--- config.mk ---
export PLATFORM = asap7
export DESIGN_NAME = if_fetch_unit
export DESIGN_NICKNAME = d
export VERILOG_FILES = /design/src/rtl/if_fetch_unit_pkg.sv /design/src/rtl/if_fetch_unit_fetch_buf.sv /design/src/rtl/if_fetch_unit.sv
export SDC_FILE = /design/constraint.sdc
export NUM_CORES = 1
export LEC_CHECK = 0
export CAP_MARGIN = 20
export CORE_MARGIN = 1
export CORE_UTILIZATION = 30
export CORNER = TC
export CTS_CLUSTER_SIZE = 40
export DETAILED_ROUTE_END_ITERATION = 10
export DONT_BUFFER_PORTS = 1
export PLACE_DENSITY = 0.47
export SLEW_MARGIN = 20
export SYNTH_ARGS = -nofsm -noshare
export SYNTH_HDL_FRONTEND = slang
export SYNTH_SLANG_ARGS = --single-unit
--- constraint.sdc ---
# times in ps, capacitances in fF
create_clock -name clk -period 1000 [get_ports clk]
set_input_delay 200 -clock clk [delete_from_list [all_inputs] [get_ports clk]]
set_output_delay 200 -clock clk [all_outputs]
set_load 2 [all_outputs]
--- src/rtl/if_fetch_unit_pkg.sv ---
// Shared widths, reset address and the fetch-buffer entry type for the instruction-fetch stage.
package if_pkg;

  localparam int ADDR_W  = 32;
  localparam int INSTR_W = 32;

  localparam logic [ADDR_W-1:0]  RESET_PC_DEF = 32'h0000_3000;
  localparam logic [INSTR_W-1:0] NOP_INSTR    = 32'h0000_0000;

  typedef struct packed {
    logic [ADDR_W-1:0]  pc;
    logic [INSTR_W-1:0] instr;
  } fetch_entry_t;

  // Clears the byte-offset bits of a fetch address.
  function automatic logic [ADDR_W-1:0] word_align(input logic [ADDR_W-1:0] addr);
    return addr & ~32'h0000_0003;
  endfunction

endpackage

--- src/rtl/if_fetch_unit_fetch_buf.sv ---
// Small synchronous FIFO (power-of-two depth) with flush; used for the response buffer and the PC shadow.
// fetch_buf_chk flags any push into a full FIFO.
module fetch_buf
  import if_pkg::*;
#(
  parameter int  DEPTH = 2,
  parameter type T     = fetch_entry_t
) (
  input  logic                   clk,
  input  logic                   rst,
  input  logic                   flush,
  input  logic                   push,
  input  T                       push_data,
  input  logic                   pop,
  output T                       head,
  output logic                   full,
  output logic                   empty,
  output logic [$clog2(DEPTH):0] count
);

  localparam int PTR_W = $clog2(DEPTH);

  T                 mem_r [DEPTH];
  logic [PTR_W-1:0] wr_ptr_r;
  logic [PTR_W-1:0] rd_ptr_r;
  logic [PTR_W:0]   count_r;
  logic             do_push_s;
  logic             do_pop_s;

  // Occupancy flags, head view and guarded handshakes.
  always_comb begin
    full      = (count_r == (PTR_W+1)'(DEPTH));
    empty     = (count_r == {(PTR_W+1){1'b0}});
    count     = count_r;
    head      = mem_r[rd_ptr_r];
    do_push_s = push && !full;
    do_pop_s  = pop && !empty;
  end

  // Ring pointers, occupancy and storage; flush empties without touching storage.
  always_ff @(posedge clk or posedge rst) begin
    if (rst) begin
      wr_ptr_r <= {PTR_W{1'b0}};
      rd_ptr_r <= {PTR_W{1'b0}};
      count_r  <= {(PTR_W+1){1'b0}};
      for (int i = 0; i < DEPTH; i++) begin
        mem_r[i] <= '0;
      end
    end else if (flush) begin
      wr_ptr_r <= {PTR_W{1'b0}};
      rd_ptr_r <= {PTR_W{1'b0}};
      count_r  <= {(PTR_W+1){1'b0}};
    end else begin
      if (do_push_s) begin
        mem_r[wr_ptr_r] <= push_data;
        wr_ptr_r        <= wr_ptr_r + PTR_W'(1'b1);
      end
      if (do_pop_s) begin
        rd_ptr_r <= rd_ptr_r + PTR_W'(1'b1);
      end
      case ({do_push_s, do_pop_s})
        2'b10:   count_r <= count_r + (PTR_W+1)'(1'b1);
        2'b01:   count_r <= count_r - (PTR_W+1)'(1'b1);
        default: count_r <= count_r;
      endcase
    end
  end

  fetch_buf_chk u_chk (
    .clk  (clk),
    .rst  (rst),
    .push (push),
    .full (full)
  );

endmodule

// Overflow monitor: upstream credit accounting must never push into a full FIFO.
module fetch_buf_chk (
  input logic clk,
  input logic rst,
  input logic push,
  input logic full
);

  // Push-while-full detection.
  always_ff @(posedge clk) begin
    if (!rst) begin
      assert (!(push && full)) else $error("fetch_buf: push while full");
    end
  end

endmodule

--- src/rtl/if_fetch_unit.sv ---
// Instruction-fetch stage: fetch PC, imem request/response handshake, response buffering, redirect flush.
// Optional macro FETCH_ADDR_CHECK_EN: misaligned redirect targets raise fetch_adel instead of being masked.
module if_fetch_unit
  import if_pkg::*;
#(
  parameter logic [ADDR_W-1:0] RESET_PC  = RESET_PC_DEF,
  parameter int                BUF_DEPTH = 2
) (
  input  logic               clk,
  input  logic               rst,
  output logic               imem_req_valid,
  input  logic               imem_req_ready,
  output logic [ADDR_W-1:0]  imem_req_addr,
  input  logic               imem_rsp_valid,
  input  logic [INSTR_W-1:0] imem_rsp_data,
  input  logic               stall,
  input  logic               redirect,
  input  logic [ADDR_W-1:0]  redirect_pc,
  output logic [INSTR_W-1:0] IR_out,
  output logic [ADDR_W-1:0]  PC_out,
`ifdef FETCH_ADDR_CHECK_EN
  output logic               fetch_adel,
`endif
  output logic               inst_valid
);

  localparam int CNT_W = $clog2(BUF_DEPTH) + 1;

  logic               rst_q_r;
  logic [ADDR_W-1:0]  fetch_pc_r;
  logic [CNT_W-1:0]   drop_cnt_r;
  logic               adel_s;
  logic [ADDR_W-1:0]  redirect_tgt_s;
  logic               accept_s;
  logic               rsp_s;
  logic               push_s;
  logic               pop_s;
  fetch_entry_t       push_entry_s;
  fetch_entry_t       buf_head_s;
  logic [CNT_W-1:0]   buf_count_s;
  logic               buf_full_s;
  logic               buf_empty_s;
  logic [ADDR_W-1:0]  shd_head_s;
  logic [CNT_W-1:0]   shd_count_s;
  logic               shd_full_s;
  logic               shd_empty_s;

`ifdef FETCH_ADDR_CHECK_EN
  logic adel_r;

  // Sticky misaligned-target flag, re-evaluated on every redirect.
  always_ff @(posedge clk or posedge rst) begin
    if (rst) begin
      adel_r <= 1'b0;
    end else if (redirect) begin
      adel_r <= |redirect_pc[1:0];
    end else begin
      adel_r <= adel_r;
    end
  end

  // Misaligned targets are kept as-is so PC_out can report them.
  always_comb begin
    adel_s         = adel_r;
    fetch_adel     = adel_r;
    redirect_tgt_s = redirect_pc;
  end
`else
  // Without address checking the offset bits are simply dropped.
  always_comb begin
    adel_s         = 1'b0;
    redirect_tgt_s = word_align(redirect_pc);
  end
`endif

  // The shadow FIFO occupancy is the outstanding-request count; issue only while a buffer slot is guaranteed.
  always_comb begin
    imem_req_valid = !rst_q_r && !redirect && !adel_s && !buf_full_s && !shd_full_s &&
                     (({1'b0, shd_count_s} + {1'b0, buf_count_s}) < (CNT_W+1)'(BUF_DEPTH));
    imem_req_addr  = fetch_pc_r;
    accept_s       = imem_req_valid && imem_req_ready;
    rsp_s          = imem_rsp_valid && !shd_empty_s;
    push_s         = rsp_s && !redirect && (drop_cnt_r == {CNT_W{1'b0}});
    push_entry_s   = '{pc: shd_head_s, instr: imem_rsp_data};
    inst_valid     = !buf_empty_s && !adel_s;
    pop_s          = inst_valid && !stall && !redirect;
    if (adel_s) begin
      IR_out = NOP_INSTR;
      PC_out = fetch_pc_r;
    end else begin
      IR_out = buf_head_s.instr;
      PC_out = buf_head_s.pc;
    end
  end

  // Fetch PC, reset qualifier and the number of stale responses still to discard.
  always_ff @(posedge clk or posedge rst) begin
    if (rst) begin
      rst_q_r    <= 1'b1;
      fetch_pc_r <= RESET_PC;
      drop_cnt_r <= {CNT_W{1'b0}};
    end else begin
      rst_q_r <= 1'b0;
      if (redirect) begin
        fetch_pc_r <= redirect_tgt_s;
        // No accept can happen in a redirect cycle, so only this cycle's response is netted out.
        drop_cnt_r <= shd_count_s - CNT_W'(rsp_s);
      end else begin
        if (accept_s) begin
          fetch_pc_r <= fetch_pc_r + 32'd4;
        end
        if (rsp_s && (drop_cnt_r != {CNT_W{1'b0}})) begin
          drop_cnt_r <= drop_cnt_r - CNT_W'(1'b1);
        end
      end
    end
  end

  fetch_buf #(
    .DEPTH (BUF_DEPTH),
    .T     (fetch_entry_t)
  ) u_rsp_buf (
    .clk       (clk),
    .rst       (rst),
    .flush     (redirect),
    .push      (push_s),
    .push_data (push_entry_s),
    .pop       (pop_s),
    .head      (buf_head_s),
    .full      (buf_full_s),
    .empty     (buf_empty_s),
    .count     (buf_count_s)
  );

  // Addresses of issued requests, popped in order as responses return (dropped or kept).
  fetch_buf #(
    .DEPTH (BUF_DEPTH),
    .T     (logic [ADDR_W-1:0])
  ) u_pc_shadow (
    .clk       (clk),
    .rst       (rst),
    .flush     (1'b0),
    .push      (accept_s),
    .push_data (fetch_pc_r),
    .pop       (rsp_s),
    .head      (shd_head_s),
    .full      (shd_full_s),
    .empty     (shd_empty_s),
    .count     (shd_count_s)
  );

endmodule

==> results of run 1 <==
-- power by group through the flow --
stage                     combinational, W  clock, W  sequential (W)
after floorplan                   0.000368         0        0.000469
after global placement            0.000400         0        0.000475
after detailed placement          0.000402         0        0.000475
after CTS                         0.000404  0.000213        0.000469
after global routing              0.000425  0.000220        0.000474
final                             0.000401  0.000207        0.000468
-- placed cells by master (no fill, tap or decap), types with 2 or more instances in the layout --
cell	instances
TIEHIx1	225
OR5x1	3
AND3x1	9
XOR2x2	2
INVx2	2
BUFx3	7
AO22x1	8
OA211x2	12
AO21x1	41
DFFASRHQNx1	225
AO32x1	7
BUFx8	6
INVx1	136
BUFx2	3
AO221x1	6
XNOR2x2	8
BUFx10	2
OR3x2	2
BUFx6f	5
AOI21x1	2
AND4x1	7
AND5x1	4
BUFx16f	12
OAI21x1	2
OR2x2	7
NAND2x1	254
NOR2x1	17
NOR3x1	2
TIELOx1	5
AND2x2	13
OA21x2	281
BUFx24	5
OR3x1	50
OR4x1	7
-- through the flow --
step	power, W	hold WS (ps)	utilization	std cells	worst slack (ps)
finish	0.00108	70.2	0.333	1559	358
global route	0.00112	71.0	0.333	1559	337
CTS	0.00109	70.5	0.328	1552	402
detailed placement	0.000877	70.3	0.318	1527	438
global placement	0.000875	70.3	0.318	1527	447
floorplan	0.000837	69.0	-	1425	370
-- cell families (layout without fill, tap and decap cells) --
logic type	count (synthesis)	count (layout)	share of synthesized area
flops	225	225	0.499
other cells	2	230	0.000512
simple gates	376	376	0.196
buf+inv	224	182	0.0780
xor+xnor	10	10	0.00939
compound gates	360	360	0.217
-- worst max-delay path, stage by stage, from the launching register on --
cell and delay (ps):
DFFASRHQNx1 116, BUFx6f 48, BUFx24 34, BUFx24 53, NAND2x1 24, OA21x2 29
-- sequential cells by signal (all words and copies together), names as in the netlist --
signal                flops
u_pc_shadow.wr_ptr_r      1
u_rsp_buf.wr_ptr_r        1
rst_q_r                   1
u_rsp_buf.mem_r         124
u_pc_shadow.count         2
u_pc_shadow.rd_ptr_r      1
drop_cnt_r                2
u_rsp_buf.count           2
u_rsp_buf.rd_ptr_r        1
imem_req_addr            30
u_pc_shadow.mem_r        60
-- metal layers --
metal  vias to the layer above  GRT usage  share of wire
M6                           0          0              0
M7                           -          0              0
M2                        6209      0.161           0.45
M3                         466      0.114           0.43
M4                          93     0.0256          0.096
M5                           0     0.0121          0.026
M1                        4018          -              -
-- layout make-up --
type,instances,area [sq um]
multi-input combinational,746,72.2
clock inverter,3,0.262
fill,2706,378
inverter,139,6.18
sequential,225,85.3
tap,176,5.13
tie,230,10.1
timing repair buffer,18,3.73
clock buffer,22,5.32
-- path summary, 6_finish.rpt --
kind	from	to	slack (ps)	cells past startpoint
min in group asynchronous	rst	u_rsp_buf.mem_r[9]	105	1
min reg2reg	u_rsp_buf.mem_r[38]	u_rsp_buf.mem_r[38]	70	2
max in group asynchronous	rst	imem_req_addr[13]	668	3
max reg2reg	u_pc_shadow.count[0]	u_rsp_buf.mem_r[59]	483	7
min	u_rsp_buf.mem_r[38]	u_rsp_buf.mem_r[38]	70	2
max	u_rsp_buf.rd_ptr_r	PC_out[25]	358	5
==> results.md, run 1 <==
* Status: completed
* Comb pwr share at 0.372
* Drt pass-1 iters at 3
* Sequential share of power at 0.435
* Post-DP Area at 180 sq um
* Yosys top cell by area: DFFASRHQNx1
* Final Cell Area at between 150 and 200 sq um
* Internal at 0.000724 W
* Die ar. at between 600 and 700 sq um
* Final #Nets at approximately 1,400
* Row Count at 88
* Top post-synthesis cells by area: DFFASRHQNx1, OA21x2, NAND2x1
* IO buf count at 0
* Worst min-delay path class: flip-flop to flip-flop
* Sequential-to-total area share from yosys stat at 0.499
* Mapped Area at approximately 170 sq um
* Distinct cells, synth at 33
* Gate Count Post-Synth at between 1,000 and 1,500
* CTS Buf Count at 15
* Yosys reg bits at between 200 and 250
* Routed WL per cell at about 2.3 um
* Worst-skew pair later-pin latency at 82 ps
* Largest net degree at the start of global routing at 112
* Number of global-route vias before repair at roughly 9,500
* CTS tree: done
* Final setup fails at 0
* Mean Syn Cell Area at 0.143 sq um
* Clock tree sinks at 225
* Required time of the critical path at 800 ps
* Area growth syn-to-layout at 10.1%
* CP Capture Type: output port
* Worst-path clk slew at roughly 15 ps
* Final Hold Fails at 0
* Max Slew Vio Count at 0
* Worst-Margin Slew at 231 ps
* Fin Setup TNS at 0 ps
* Drc violations at 0
* Slew HR at 0.278
* H-tree level count at 1
* Fmax at around 1.6 GHz
* Fin crit share at 0.642
* RSZ-0062 raised after global routing: false
* Post-CTS setup buffers at 0
* Post-layout min period at 642 ps
* CP arrival at 442 ps
* Power share of the clock group at 0.192
* Sw Share at 0.327
* DIE WIDTH at 25.9 um
* CTS Root Cell: BUFx8
* NetSw at about 0.00035 W
* Skew final at 6.72 ps
* Top cells by count, synth: OA21x2, NAND2x1, DFFASRHQNx1
* M4 routed WL at 347 um
* Max VDD drop at 1.20 mV
* First-pass GRT wire length at 5.48 mm
* Worst setup path class: flip-flop to output port
* Share of the synthesized area in the top cell type at 0.499
* Initial Utilization at 0.302
* Synth warnings at 1
* Core area at 566 sq um
* Detailed-route wire length at between 3 and 4 mm
* I/O Pins at approximately 170
* Clk buf depth at 3
* Worst Setup Start Kind: flip-flop
* DR WL M3 at 1.56 mm
* Wl on M2 at 1.63 mm
* Async SR Flop Fraction at 1.00
* Total GRT Usage at 0.0634
* Post-route ant nets at 0
* Pleak at ~130 nW
* CTS resizes at 0
* Hold_buf cts at 0
* Total number of vias at 10,800
* PwrDens at 5720 mW/mm^2
* HPWL after DPL at 2.30 mm
* Total congestion overflow at 0
* Initial drt markers at 138
* Max-Cap Viols at 0
* Fraction of layout cells with a size suffix above 1 at 0.269
* Ant diodes at 0
* Count leader, synth: OA21x2
* Worst-path fanout max at 53
* Avg Vias per Cell at between 6 and 7
* Gpl congestion at 0.534
* Die Y-Extent at 25.9 um
* Commonest register cell after synthesis: DFFASRHQNx1
Power figures use the tool's default switching activity.
==> inputs of run 2 (changes only) <==
--- a/config.mk
+++ b/config.mk
@@ -12,7 +12,7 @@
 export CTS_CLUSTER_SIZE = 40
 export DETAILED_ROUTE_END_ITERATION = 10
 export DONT_BUFFER_PORTS = 1
-export PLACE_DENSITY = 0.47
+export PLACE_DENSITY = 0.45
 export SLEW_MARGIN = 20
 export SYNTH_ARGS = -nofsm -noshare
 export SYNTH_HDL_FRONTEND = slang
==> constraint.sdc (replaced) <==
# times in ps, capacitances in fF
create_clock -name clk -period 596 [get_ports clk]
set_input_delay 119.2 -clock clk [delete_from_list [all_inputs] [get_ports clk]]
set_output_delay 119.2 -clock clk [all_outputs]
set_load 2 [all_outputs]
==> results.md, run 2 (synthesis gave the netlist of run 1 again) <==
* Status: completed
* Initial Utilization at 0.302 (unchanged)
* HPWL after DPL at 2.37 mm (+3.2%)
* CTS resizes at 0 (unchanged)
* Slew HR at 0.310 (+0.0325)
* Routed WL per cell at 2.41 um (+3.3%)
* Worst-path fanout max at 70 (+32%)
* Fraction of layout cells with a size suffix above 1 at 0.268 (-0.00106)
* CP startpoint: u_pc_shadow.count[1]
* Drc violations at 0 (unchanged)
* CTS tree: done
* DIE WIDTH at 25.9 um (unchanged)
* Pleak at 125 nW (-2.2%)
* RR Endpoint: u_rsp_buf.mem_r[67]
* Post-DP Area at 181 sq um (+0.26%)
* Worst min-delay path class: input pin to asynchronous set/reset pin
* Fin Setup TNS at 0 ps (unchanged)
* Core area at 566 sq um (unchanged)
* Top Layer Used: M5
* Worst path max stage delay at 85 ps (-31 ps)
* Area growth syn-to-layout at 9.65%
* I/O Pins at 168 (unchanged)
* CP arrival at 505 ps (+63 ps)
* Worst R2R Path Depth at 7 (unchanged)
* Hold_ws at 22.0 ps (-48.2 ps)
* Post-layout min period at ~440 ps
* Avg Vias per Cell at 6.97 (+0.81%)
* First-pass GRT wire length at 5.64 mm (+2.9%)
* Largest net degree at the start of global routing at 125 (+12%)
* Final Cell Area at 187 sq um (-0.42%)
* Die Y-Extent at 25.9 um (unchanged)
* Initial drt markers at 186 (+35%)
* Most frequent cells in the layout: OA21x2, NAND2x1, DFFASRHQNx1, TIEHIx1, INVx1
* Total congestion overflow at 0 (unchanged)
* Total GRT Usage at 0.0658 (+0.00243)
* Clock tree sinks at 225 (unchanged)
* Worst setup path class: flip-flop to flip-flop
* IO buf count at 0 (unchanged)
* Worst path slowest cell: DFFASRHQNx1
* Wl on M2 at 1.64 mm (+0.74%)
* # fillers at 2,665 (-1.5%)
* H-tree level count at 1 (unchanged)
* CP Capture Type: flip-flop
* Gpl congestion at 0.531 (-0.60%)
* Area of the multi-input gates at 72.2 sq um (unchanged)
* PwrDens at 9640 mW/mm^2 (+69%)
* Commonest non-fill, non-tap cell in the layout: OA21x2
* Worst-path clk slew at 18 ps (+2 ps)
* Die ar. at 669 sq um (unchanged)
* Number of global-route vias before repair at 9,447 (-0.24%)
* Fmax at ~2.3 GHz
* Final Power at 0.00181 W (+68%)
* Required time of the critical path at 657 ps (-143 ps)
* Worst R2R Start: u_pc_shadow.count[1]
* Row Count at 88 (unchanged)
* Fin crit share at 0.745
* Worst-Margin Slew at 221 ps (-10.4 ps)
* M4 routed WL at 388 um (+12%)
* Total number of vias at 10,900 (+0.68%)
* Worst Setup Start Kind: flip-flop
* Drt pass-1 iters at 4 (+1)
* DR WL M3 at 1.61 mm (+3.2%)
* CTS Root Cell: BUFx8
* Largest Register: u_rsp_buf.mem_r
* Clk buf depth at 3 (unchanged)
* Hold_buf cts at 0 (unchanged)
* Max VDD drop at 2.16 mV (+80%)
* Skew final at 8.81 ps (+2.09 ps)
* Max-Cap Viols at 0 (unchanged)
* RSZ-0062 raised after global routing: false
* Max reg flops at 124 (unchanged)
* Ant diodes at 0 (unchanged)
* Final setup fails at 0 (unchanged)
* CTS Buf Count at 15 (unchanged)
* Max Slew Vio Count at 0 (unchanged)
* Worst-skew pair later-pin latency at 85 ps (+3 ps)
* Post-CTS setup buffers at 0 (unchanged)
* Critical path, cell by cell: AND2x2 > OR5x1 > OR3x1 > BUFx10 > BUFx24 > NAND2x1 > OA21x2
* Final Hold Fails at 0 (unchanged)
* Final #Nets at 1,445 (unchanged)
* Detailed-route wire length at 3.75 mm (+3.2%)
* Flop2flop setup slack at 152 ps (-332 ps)
* Storage element area at 85.3 sq um (unchanged)
* Post-route ant nets at 0 (unchanged)
[run 2: cell types whose count changed in the layout (fill, tap and decap cells not counted), sizes merged]
cell / change
INV: -2
[run 2: critical path, delay by kind of cell, from the launching register on]
family	cells	cell delay [ps]
flops	1	85
simple gates	4	169
compound gates	1	26
buf+inv	2	82
[run 2: power by group]
group / internal, W / switching, W / total [W]
sequential: 0.000669 / 0.000126 / 0.000794
combinational: 0.000359 / 0.000304 / 0.000663
clock: 0.000188 / 0.000160 / 0.000349
[run 2: area by class of cell]
cell class                 count  share of cell area
sequential                   225               0.455
multi-input combinational    746               0.385
tie                          230              0.0537
inverter                     139              0.0330
clock buffer                  22              0.0287
tap                          176              0.0274
timing repair buffer          18              0.0162
clock inverter                 1            0.000623
[run 2: per-layer routing]
metal  vias up  global-route usage
M1        4016                   -
M2        6247               0.168
M3         497               0.116
M4          99              0.0283
M5           0              0.0136
M6           0                   0
M7           -                   0
[run 2: metrics by stage]
stage | setup WS (ps) | util | instances
5_1_grt | 136 | 0.331 | 1557
4_1_cts | 163 | 0.329 | 1554
2_1_floorplan | 46.4 | - | 1425
6_report | 152 | 0.331 | 1557
3_3_place_gp | 189 | 0.319 | 1531
3_5_place_dp | 185 | 0.319 | 1531
[run 2: worst max path at each step]
stage | to | slack [ps]
6_report | u_rsp_buf.mem_r[67] | 152
5_1_grt | IR_out[18] | 136
4_1_cts | IR_out[20] | 163
3_5_place_dp | u_rsp_buf.mem_r[64] | 185
3_3_place_gp | u_rsp_buf.mem_r[67] | 189
2_1_floorplan | imem_req_addr[12] | 46
==> inputs of run 3 (changes only) <==
--- a/config.mk
+++ b/config.mk
@@ -12,7 +12,7 @@
 export CTS_CLUSTER_SIZE = 40
 export DETAILED_ROUTE_END_ITERATION = 10
 export DONT_BUFFER_PORTS = 1
-export PLACE_DENSITY = 0.45
+export PLACE_DENSITY = 0.47
 export SLEW_MARGIN = 20
 export SYNTH_ARGS = -nofsm -noshare
 export SYNTH_HDL_FRONTEND = slang
==> constraint.sdc (replaced) <==
# times in ps, capacitances in fF
create_clock -name clk -period 370 [get_ports clk]
set_input_delay 74 -clock clk [delete_from_list [all_inputs] [get_ports clk]]
set_output_delay 74 -clock clk [all_outputs]
set_load 2 [all_outputs]
==> results.md, run 3 (synthesis gave the netlist of run 1 again) <==
* Status: completed
* Die ar. at 669 sq um (unchanged)
* HPWL after DPL at 2.52 mm (+6.3%)
* Fin crit share at 0.971 (+0.226)
* Clock tree sinks at 225 (unchanged)
* Flop2flop setup slack at 11 ps (-141 ps)
* Fin Setup TNS at 0 ps (unchanged)
* Hold path endpoint: imem_req_addr[7]
* Fmax at 2.78 GHz (+24%)
* Final core utilization at 0.343 (+0.0122)
* Commonest non-fill, non-tap cell in the layout: OA21x2
* Worst setup path class: flip-flop to flip-flop
* Die Y-Extent at 25.9 um (unchanged)
* Worst-path clk slew at 16 ps (about the same)
* Gpl congestion at 0.537 (+1.3%)
* Initial Utilization at 0.302 (unchanged)
* Drt pass-1 iters at 4 (unchanged)
* Area growth syn-to-layout at 13.7%
* Largest Register: u_rsp_buf.mem_r
* Final setup fails at 0 (unchanged)
* RR Endpoint: u_rsp_buf.mem_r[71]
* IO buf count at 0 (unchanged)
* I/O Pins at 168 (unchanged)
* Skew final at 7.07 ps (-1.74 ps)
* # fillers at 2,752 (+3.3%)
* Core area at 566 sq um (unchanged)
* Most frequent cells in the layout: OA21x2, NAND2x1, DFFASRHQNx1, TIEHIx1, INVx1
* Worst min-delay path class: input pin to flip-flop
* Worst-skew pair later-pin latency at 83 ps (-2 ps)
* CP Capture Type: flip-flop
* Total number of vias at 11,100 (+2.4%)
* Final #Nets at 1,524 (+5.5%)
* Total congestion overflow at 0 (unchanged)
* Worst path slowest cell: DFFASRHQNx1
* Worst R2R Path Depth at 6 (-1)
* Drc violations at 0 (unchanged)
* Worst R2R Start: u_pc_shadow.count[0]
* Post-route ant nets at 0 (unchanged)
* Setup WS post-layout at 10.6 ps (-141 ps)
* Row Count at 88 (unchanged)
* First-pass GRT wire length at 5.78 mm (+2.4%)
* Post-Place Worst Slack at 39.2 ps (-146 ps)
* RSZ-0062 raised after global routing: true
* Ant diodes at 0 (unchanged)
* Critical path, cell by cell: AND2x2 > OR5x1 > OR3x1 > BUFx24 > NAND2x1 > OA21x2
* H-tree level count at 1 (unchanged)
* Min-delay src: redirect
* PwrDens at 15,100 mW/mm^2 (+57%)
* Largest net degree at the start of global routing at 83 (-34%)
* Pleak at 137 nW (+9.5%)
* Slew HR at 0.386 (+0.0754)
* Number of global-route vias before repair at 9,853 (+4.3%)
* Initial drt markers at 138 (-26%)
* Fraction of layout cells with a size suffix above 1 at 0.309 (+0.0412)
* Detailed-route wire length at 3.75 mm (+0.13%)
* Worst path max stage delay at 61 ps (-24 ps)
* Worst-path fanout max at 54 (-23%)
* Routed WL per cell at 2.29 um (-4.8%)
* Max Slew Vio Count at 0 (unchanged)
* Clk buf depth at 3 (unchanged)
* CTS Root Cell: BUFx8
* CTS Buf Count at 15 (unchanged)
* Hold_ws at 8.55 ps (-13.4 ps)
* Max VDD drop at 3.58 mV (+66%)
* Required time of the critical path at 433 ps (-224 ps)
* Worst-Margin Slew at 197 ps (-24.1 ps)
* DIE WIDTH at 25.9 um (unchanged)
* Max-Cap Viols at 0 (unchanged)
* Final Hold Fails at 0 (unchanged)
* Hold depth at 2
* Max reg flops at 124 (unchanged)
* Post-layout min period at 359 ps (-84.8 ps)
* Total GRT Usage at 0.0669 (+0.00107)
* Worst Setup Start Kind: flip-flop
* CP arrival at 422 ps (-83 ps)
* Avg Vias per Cell at 6.79 (-2.7%)
* CTS tree: done
[run 3: cell count changes in the layout (fill, tap and decap cells not counted), moves of 2 or more]
cell / previous run / this run
BUFx2: 3 / 49
BUFx6f: 3 / 22
BUFx3: 10 / 25
BUFx24: 3 / 1
BUFx8: 4 / 6
INVx3: 0 / 2
[run 3: power breakdown]
group | internal (W) | switching, W
sequential | 0.00108 | 0.000188
clock | 0.000309 | 0.000263
combinational | 0.000591 | 0.000510
total | 0.00198 | 0.000961
[run 3: stage by stage]
step / power, W / instances / area, sq um
CTS: 0.00297 / 1635 / 194
floorplan: 0.00226 / 1425 / 181
finish: 0.00294 / 1638 / 194
global route: 0.00306 / 1638 / 194
detailed placement: 0.00238 / 1562 / 185
global placement: 0.00238 / 1562 / 185
[run 3: worst max-delay path by stage]
stage / from / end / depth (start not counted)
floorplan: rst / imem_req_addr[12] / 1
global placement: imem_req_addr[3] / imem_req_addr[26] / 6
finish: u_pc_shadow.count[0] / u_rsp_buf.mem_r[71] / 6
detailed placement: imem_req_addr[3] / imem_req_addr[26] / 6
global route: u_pc_shadow.count[1] / u_rsp_buf.mem_r[75] / 6
CTS: u_rsp_buf.rd_ptr_r / IR_out[19] / 4
[run 3: routing by layer]
layer  GRT usage  up-vias  routed length [um]
M1             -     4176                   -
M2         0.169     6369                1650
M3         0.121      473                1640
M4        0.0282       99                 368
M5        0.0118        0                  87
M6             0        0                   0
M7             0        -                   0
[run 3: final cells by class]
class                           count  area, sq um  share of cell area
Inverter                          139         6.18              0.0318
Tap cell                          176         5.13              0.0264
Sequential cell                   225         85.3               0.439
Timing Repair Buffer               97         9.67              0.0498
Clock inverter                      3        0.233             0.00120
Tie cell                          230         10.1              0.0518
Multi-Input combinational cell    746         72.2               0.372
Clock buffer                       22         5.45              0.0281
[run 3: critical path, delay by kind of cell, from the launching register on]
kind | cells | cell delay, ps
and+or+nand+nor | 4 | 164
AOI/OAI and AO/OA | 1 | 26
DFF | 1 | 61
buffers and inverters | 1 | 40
[run 3: repair_timing]
item,CTS,global route
setup endpoints to repair,60,5
gates resized for setup,0,1
hold buffers,45,2
endpoints found under the hold margin,87,2
setup buffers,3,1
